==> config.mk <==
export PLATFORM = asap7
export DESIGN_NAME = operand_loader
export DESIGN_NICKNAME = d
export VERILOG_FILES = /design/src/rtl/operand_loader.sv
export SDC_FILE = /design/constraint.sdc
export NUM_CORES = 1
export LEC_CHECK = 0
export ABC_AREA = 1
export BUFFER_PORTS_ARGS = -buffer_cell BUFx2_ASAP7_75t_R
export CAP_MARGIN = 15
export CORE_MARGIN = 1.5
export CORE_UTILIZATION = 40
export CORNER = BC
export DETAILED_ROUTE_END_ITERATION = 8
export GPL_ROUTABILITY_DRIVEN = 0
export GPL_TIMING_DRIVEN = 0
export RECOVER_POWER = 50
export SETUP_SLACK_MARGIN = 50.0
export SLEW_MARGIN = 20
export SYNTH_ARGS = -nofsm -noshare
export SYNTH_HDL_FRONTEND = slang
export SYNTH_SLANG_ARGS = --single-unit
==> constraint.sdc <==
# times in ps, capacitances in fF
create_clock -name clock -period 260 [get_ports clock]
set_input_delay 13 -clock clock [delete_from_list [all_inputs] [get_ports clock]]
set_output_delay 13 -clock clock [all_outputs]
set_load 5 [all_outputs]
==> src/rtl/operand_loader.sv <==
// Operand loader for the shift-and-add multiplier: debounces one key, synchronises
// the switches, and walks the user through load M, load Q and start.
module operand_loader #(
  parameter int DEBOUNCE_CYCLES = 50000,
  parameter int ACK_TIMEOUT     = 255
) (
  input  logic       clock,
  input  logic       reset,
  input  logic       key_n,
  input  logic [7:0] sw,
  input  logic       ready,
  output logic [7:0] Qin,
  output logic       mFlag,
  output logic       start,
  output logic [2:0] phase,
  output logic       busy,
  output logic       err
);

  localparam int DB_W = (DEBOUNCE_CYCLES > 1) ? $clog2(DEBOUNCE_CYCLES) : 1;
  localparam logic [DB_W-1:0] DB_LAST  = DB_W'(DEBOUNCE_CYCLES - 1);
  localparam logic [7:0]      ACK_LAST = 8'(ACK_TIMEOUT - 1);

  typedef enum logic [2:0] {
    LOAD_M = 3'd0,
    LOAD_Q = 3'd1,
    START  = 3'd2,
    RUN    = 3'd3,
    DONE   = 3'd4
  } state_t;

  // Two-flop synchronisers; the key idles released (high)
  logic       key_s1, key_s2;
  logic [7:0] sw_s1, sw_s2;

  always_ff @(posedge clock or posedge reset) begin
    if (reset) begin
      key_s1 <= 1'b1;
      key_s2 <= 1'b1;
      sw_s1  <= 8'h00;
      sw_s2  <= 8'h00;
    end else begin
      key_s1 <= key_n;
      key_s2 <= key_s1;
      sw_s1  <= sw;
      sw_s2  <= sw_s1;
    end
  end

  // Debounce. 'armed' blocks a key held through reset from counting as a press
  // until it has been seen released once the synchroniser holds real samples.
  logic            key_db;
  logic [DB_W-1:0] db_cnt;
  logic [1:0]      fill;
  logic            armed;
  logic            press;

  always_ff @(posedge clock or posedge reset) begin
    if (reset) begin
      key_db <= 1'b1;
      db_cnt <= '0;
      fill   <= 2'b00;
      armed  <= 1'b0;
      press  <= 1'b0;
    end else begin
      press <= 1'b0;
      fill  <= {fill[0], 1'b1};
      if (fill[1] && key_s2 && key_db) armed <= 1'b1;
      if (key_s2 == key_db) begin
        db_cnt <= '0;
      end else if (db_cnt == DB_LAST) begin
        db_cnt <= '0;
        key_db <= key_s2;
        press  <= armed & ~key_s2;
      end else begin
        db_cnt <= db_cnt + DB_W'(1);
      end
    end
  end

  // Sequencer: all outputs are registered copies of the *_nx values
  state_t     state, state_nx;
  logic [7:0] qin_nx;
  logic [7:0] to_cnt, to_cnt_nx;
  logic       mflag_nx, start_nx, busy_nx, err_nx;

  always_ff @(posedge clock or posedge reset) begin
    if (reset) begin
      state  <= LOAD_M;
      Qin    <= 8'h00;
      mFlag  <= 1'b0;
      start  <= 1'b0;
      busy   <= 1'b0;
      err    <= 1'b0;
      to_cnt <= 8'h00;
    end else begin
      state  <= state_nx;
      Qin    <= qin_nx;
      mFlag  <= mflag_nx;
      start  <= start_nx;
      busy   <= busy_nx;
      err    <= err_nx;
      to_cnt <= to_cnt_nx;
    end
  end

  always_comb begin
    state_nx  = state;
    qin_nx    = Qin;
    mflag_nx  = 1'b0;
    start_nx  = start;
    busy_nx   = busy;
    err_nx    = err;
    to_cnt_nx = to_cnt;
    case (state)
      LOAD_M: begin
        if (press) begin
          qin_nx   = sw_s2;
          mflag_nx = 1'b1;
          state_nx = LOAD_Q;
        end
      end
      LOAD_Q: begin
        if (press) begin
          qin_nx    = sw_s2;
          start_nx  = 1'b1;
          busy_nx   = 1'b1;
          to_cnt_nx = 8'h00;
          state_nx  = START;
        end
      end
      START: begin
        // An acknowledge wins over a timeout landing on the same cycle
        if (!ready) begin
          start_nx = 1'b0;
          state_nx = RUN;
        end else if (to_cnt == ACK_LAST) begin
          start_nx = 1'b0;
          busy_nx  = 1'b0;
          err_nx   = 1'b1;
          state_nx = LOAD_M;
        end else if (to_cnt != 8'hFF) begin
          to_cnt_nx = to_cnt + 8'd1;
        end
      end
      RUN: begin
        if (ready) begin
          busy_nx  = 1'b0;
          state_nx = DONE;
        end
      end
      DONE: begin
        if (press) state_nx = LOAD_M;
      end
      default: begin
        state_nx = LOAD_M;
        start_nx = 1'b0;
        busy_nx  = 1'b0;
      end
    endcase
  end

  assign phase = state;

endmodule
==> impl_metrics.ini, run 1 <==
[worst_setup_path]
start_kind = flip-flop
crit_arrival_ps = 237
cpMostUsedCell = BUFx6f
end_kind = flip-flop
path_class = reg2reg
cp.required_ps = 294
cpMaxStageDelayCell = DFFASRHQNx1
crit_buf_inv = 3
rrSetupSlack_ps = 57
cp_max_fo = 10
cpPeakStageDelay_ps = 44
path_cells = BUFx6f -> NAND2x2 -> NOR2x2 -> NAND3x2 -> INVx4 -> OR2x2 -> BUFx6f -> OAI21x1
crit_family = simple AND/OR/NAND/NOR gates

[finish]
fillCellCount = 606
stdcell_count = 541
final_nets = 470
antennaDiodeCount = 0
fin_util = 0.5242
final_area_sq_um = 59.31
drive_gt1_frac = 0.2700
area_growth_pct = 27.28

[pwr]
ir_drop_v = 0.003820
power_density_nw_per_um2 = 9295
power_mw = 0.5513
p_leak_nw = 27.55

[detailed_routing]
vias_per_cell = 5.704
m3_length_microns = 394
first_pass_iters = 2
totalWireLength_microns = 757
m4_length_microns = 40
avgRoutedWirePerCell_microns = 1.399
wl_m2_microns = 301
drtIter0Drc = 41
route.antenna.remaining_nets = 0
drc = 0
vias = 3086

[synthesis]
yosysMostFrequentCell = DFFASRHQNx1
netlist_area_sq_um = 46.60
synth_area_leaders = DFFASRHQNx1 50%, NAND2x1 7.7%, OAI21x1 7.0%
synth.top_cell.area_share = 0.5044
synth_area_leader_cell = DFFASRHQNx1
ys_seq_area_frac = 0.5044
ys_warn_count = 1
ys_types = 28
ys_async_sr_fraction = 1.000
synth-seq-cells = 62
synthCells = 314
synth_top_flop_cell = DFFASRHQNx1
synthTopCellsByCount = 62 x DFFASRHQNx1, 58 x INVx1, 41 x NAND2x1
synth_area_per_cell_sq_um = 0.1484

[floorplan]
dieArea_sq_um = 190.2
die_w_microns = 13.79
initial_core_util = 0.4118
rows = 39
core-area_sq_um = 113.2
fp.dieH_microns = 13.79
io_pins = 27

[flow_run]
max-cap-violations = 0

[clock_network]
cts_sinks = 62
cts_tree = built
clkTransAtPathRegs_ps = 21
cts_max_level = 3
insertion_delay_ps = 48
root_buffer = BUFx4
cts_max_path_buffers = 2
cts_buffers = 9

[timing]
rsz0062_at_grt = no
tightest_slew_ps = 92.50
skew_ps = 4.108
slew_headroom = 0.7109
fmax_mhz = 4926
finalSetupViolCount = 0
timing.final.crit_share = 0.7807
finalHoldViolCount = 0
final.min_clock_period_ps = 203.0
fin_setup_tns_ps = 0
slew_violations = 0

[grt]
grt_first_pass_wirelength_microns = 1327
grt_start_max_net_pins = 28
gr-usage-all-layers = 0.05243
grt_pass1_vias = 2900
overflow = 0

[placed_design]
io_buffers = 26
dp_hpwl_microns = 550.6
placedInstanceArea_sq_um = 54.14
place_inst = 482

[worst_hold_path]
hp-class = in2reg

[run_status]
outcome = finished clean
-- repair_timing --
action                                  in CTS  in global routing
endpoints found under the setup margin       5                  2
hold buffers                                41                  0
gates resized for setup                      0                  1
pin swaps                                    0                  0
hold endpoints to repair                    22                  0
setup buffers                                2                  0
-- cell families (layout without fill, tap and decap cells) --
family / after synthesis / in the layout / share of synthesized area
compound gates: 64 / 64 / 0.1505
xor+xnor: 6 / 6 / 0.02065
buf+inv: 66 / 153 / 0.07134
flops: 62 / 62 / 0.5044
other cells: 1 / 63 / 0.0009387
simple gates: 115 / 115 / 0.2522
-- report_power, final --
part / internal (mW) / switching (mW) / total [mW]
logic: 0.0168 / 0.0261 / 0.0429
clock network: 0.106 / 0.168 / 0.274
registers: 0.230 / 0.00347 / 0.234
-- state kept, by name, summed over array words and instances (netlist names), 2 cells and up --
signal and count:
sw_s1 8, phase 3, fill 2, sw_s2 8, Qin 8, db_cnt 16
to_cnt 8
-- metal layers --
layer  part of all wire  global-route usage
M7                    0                   0
M3                 0.52              0.1046
M6                    0                   0
M2                 0.40              0.1172
M4                0.053             0.01764
M5                0.026             0.01706
-- layout make-up --
class	count	area (sq um)	share of cell area
Tie cell	63	2.756	0.04646
Clock inverter	7	1.589	0.02679
Sequential cell	62	23.50	0.3963
Buffer	5	0.5832	0.009833
Multi-Input combinational cell	185	19.73	0.3326
Tap cell	78	2.274	0.03835
Inverter	61	2.756	0.04646
Clock buffer	9	0.9185	0.01549
Timing Repair Buffer	71	5.205	0.08776
-- cell usage in the layout (no fill, tap or decap), drive strengths merged --
cell type | synthesis | final
NAND3 | 5 | 5
OA211 | 1 | 1
AO21 | 12 | 12
OR4 | 5 | 5
TIEHI | 1 | 63
NAND2 | 44 | 44
INV | 61 | 64
BUF | 5 | 85
OR2 | 2 | 2
CKINVDC | 0 | 4
AND3 | 11 | 11
XOR2 | 4 | 4
NOR2 | 28 | 28
AOI21 | 15 | 15
DFFASRHQN | 62 | 62
AND2 | 4 | 4
AND4 | 4 | 4
XNOR2 | 2 | 2
OR3 | 3 | 3
OA21 | 8 | 8
OAI21 | 28 | 28
NOR3 | 9 | 9
-- tightest hold or removal path, delay by kind of cell --
family | cells | cell delay, ps
buf+inv | 3 | 41
compound gates | 1 | 13
-- per-stage QoR --
stage / hold slack, ps / setup slack, ps
2_1_floorplan: 3.028 / 64.11
3_3_place_gp: 14.06 / 30.45
3_5_place_dp: 14.13 / 49.99
4_1_cts: 5.286 / 57.52
5_1_grt: 4.759 / 51.85
6_report: 5.268 / 57.01
-- final timing paths --
kind	endpoint	cells past startpoint	startpoint
min reg2reg	sw_s2[6]$_DFF_PP0_	1	sw_s1[6]$_DFF_PP0_
max reg2reg	to_cnt[3]$_DFFE_PP0P_	8	phase[0]$_DFFE_PP0P_
max	to_cnt[3]$_DFFE_PP0P_	8	phase[0]$_DFFE_PP0P_
min	err$_DFFE_PP0P_	4	ready
min in group asynchronous	mFlag$_DFF_PP0_	5	reset
max in group asynchronous	key_s2$_DFF_PP1_	5	reset
Note: power is estimated with default switching activity, not from simulation.
==> inputs of run 2 (changes only) <==
- clock period: 260 -> 200 ps (I/O delays scaled with it)
==> run 2 against run 1 <==
  * Maximum frequency grew 12%
  * Via count grew 3.7%
  * Clock power grew 31%
  * The flow now finishes with violations (negative hold slack)
  * First-iteration DRC count shrank 27%
==> impl_metrics.ini, run 2 (synthesis results as in run 1) <==
[pwr]
ir_drop_v = 0.004732
p_leak_nw = 36.46
power_density_nw_per_um2 = 11130
power_mw = 0.7233

[timing]
skew_ps = 3.432
timing.final.crit_share = 0.9060
finalHoldViolCount = 1
finalSetupViolCount = 0
final.min_clock_period_ps = 181.2
fmax_mhz = 5519
slew_violations = 0
hold_slack_ps = -0.3134
tightest_slew_ps = 215.9
rsz0062_at_grt = yes
slew_headroom = 0.3252

[worst_setup_path]
crit_family = buffers and inverters
r2r_start = phase[0]$_DFFE_PP0P_
cp.required_ps = 234
cp_max_fo = 6
cp-startpoint = phase[0]$_DFFE_PP0P_
crit_arrival_ps = 216
path_cells = BUFx6f -> NAND2x2 -> NOR2x2 -> BUFx6f -> OAI21x1 -> OAI21x1 -> BUFx6f -> NOR3x1 -> NOR2x1
cpPeakStageDelay_ps = 44
cpMaxStageDelayCell = DFFASRHQNx1
end_kind = flip-flop
crit_buf_inv = 3
cpMostUsedCell = BUFx6f
path_class = reg2reg
start_kind = flip-flop

[grt]
overflow = 0
gr-usage-all-layers = 0.05690
grt_start_max_net_pins = 63
grt_pass1_vias = 3188
grt_first_pass_wirelength_microns = 1450

[finish]
antennaDiodeCount = 0
drive_gt1_frac = 0.3713
area_growth_pct = 39.52
multi_input_area_sq_um = 20.86
largest_reg_flops = 16
top_register = db_cnt
fin_util = 0.5745
final_nets = 508
ff_latch_area_sq_um = 23.50
stdcell_count = 579
fillCellCount = 598
final_cell_mix = 63 x TIEHIx1, 62 x DFFASRHQNx1, 61 x BUFx2, 52 x INVx1, 33 x BUFx3
layout_commonest_cell = TIEHIx1

[detailed_routing]
vias_per_cell = 5.525
first_pass_iters = 2
m3_length_microns = 456
drtIter0Drc = 30
vias = 3199
drc = 0
top_layer = M5
avgRoutedWirePerCell_microns = 1.439
route.antenna.remaining_nets = 0
wl_m2_microns = 314
totalWireLength_microns = 833
m4_length_microns = 35

[clock_network]
root_buffer = BUFx4
insertion_delay_ps = 48
cts_sinks = 62
cts_tree = built
cts_buffers = 9
clkTransAtPathRegs_ps = 20
cts_max_level = 3
cts_max_path_buffers = 2

[floorplan]
io_pins = 27
dieArea_sq_um = 190.2
fp.dieH_microns = 13.79
initial_core_util = 0.4118
die_w_microns = 13.79
core-area_sq_um = 113.2
rows = 39

[worst_hold_path]
hp-class = in2async

[flow_run]
max-cap-violations = 0

[run_status]
violations = negative hold slack
outcome = finished with violations

[placed_design]
io_buffers = 26
place_inst = 480
dp_hpwl_microns = 533.7
-- run 2: cell count changes in the layout (fill, tap and decap cells not counted), moves of 6 or more --
cell     before  now
BUFx6f        3   19
NAND2x1      41   30
BUFx2        71   61
NAND2x2       3   14
BUFx3         2   33
INVx1        58   52
-- run 2: per-stage QoR --
stage	setup TNS [ps]	setup slack, ps	area (sq um)
finish	0	18.80	65.01
CTS	0	20.20	63.53
detailed placement	-33.57	-6.767	53.77
floorplan	0	8.340	49.60
global route	0	15.26	65.01
global placement	-28.27	-5.152	53.77
-- run 2: path summary, 6_finish.rpt --
kind / to / slack, ps / cells after the start
setup reg to reg: phase[2]$_DFFE_PP0P_ / 19 / 9
hold reg to reg: sw_s2[6]$_DFF_PP0_ / 28 / 1
hold / removal: sw_s2[0]$_DFF_PP0_ / -0.3 / 2
setup / recovery: phase[2]$_DFFE_PP0P_ / 19 / 9
min in group clock: err$_DFFE_PP0P_ / 4 / 4
max in group asynchronous: key_s1$_DFF_PP1_ / 111 / 2
-- run 2: repair_timing --
action                                  4_1_cts  5_1_grt
hold buffers                                 38        0
setup buffers                                37        8
gates resized for setup                      22       17
hold endpoints to repair                     15        0
endpoints found under the setup margin       42       41
pin swaps                                    14       19
-- run 2: layout make-up --
class	count	area share
Buffer	5	0.01121
Multi-Input combinational cell	185	0.3209
Clock inverter	7	0.02444
Tap cell	78	0.03499
Tie cell	63	0.04239
Inverter	61	0.04440
Clock buffer	9	0.01413
Timing Repair Buffer	109	0.1460
Sequential cell	62	0.3615
-- run 2: layer usage --
layer  track usage  up-vias
M7               0        -
M2          0.1179     1797
M6               0        0
M3          0.1223       87
M5         0.02022        0
M4         0.01621       28
M1               -     1287
-- run 2: where the power goes --
group          total (mW)  switching, mW  internal, mW
clock               0.360          0.222         0.138
sequential          0.305        0.00511         0.300
combinational      0.0582         0.0351        0.0231
total               0.723          0.262         0.461
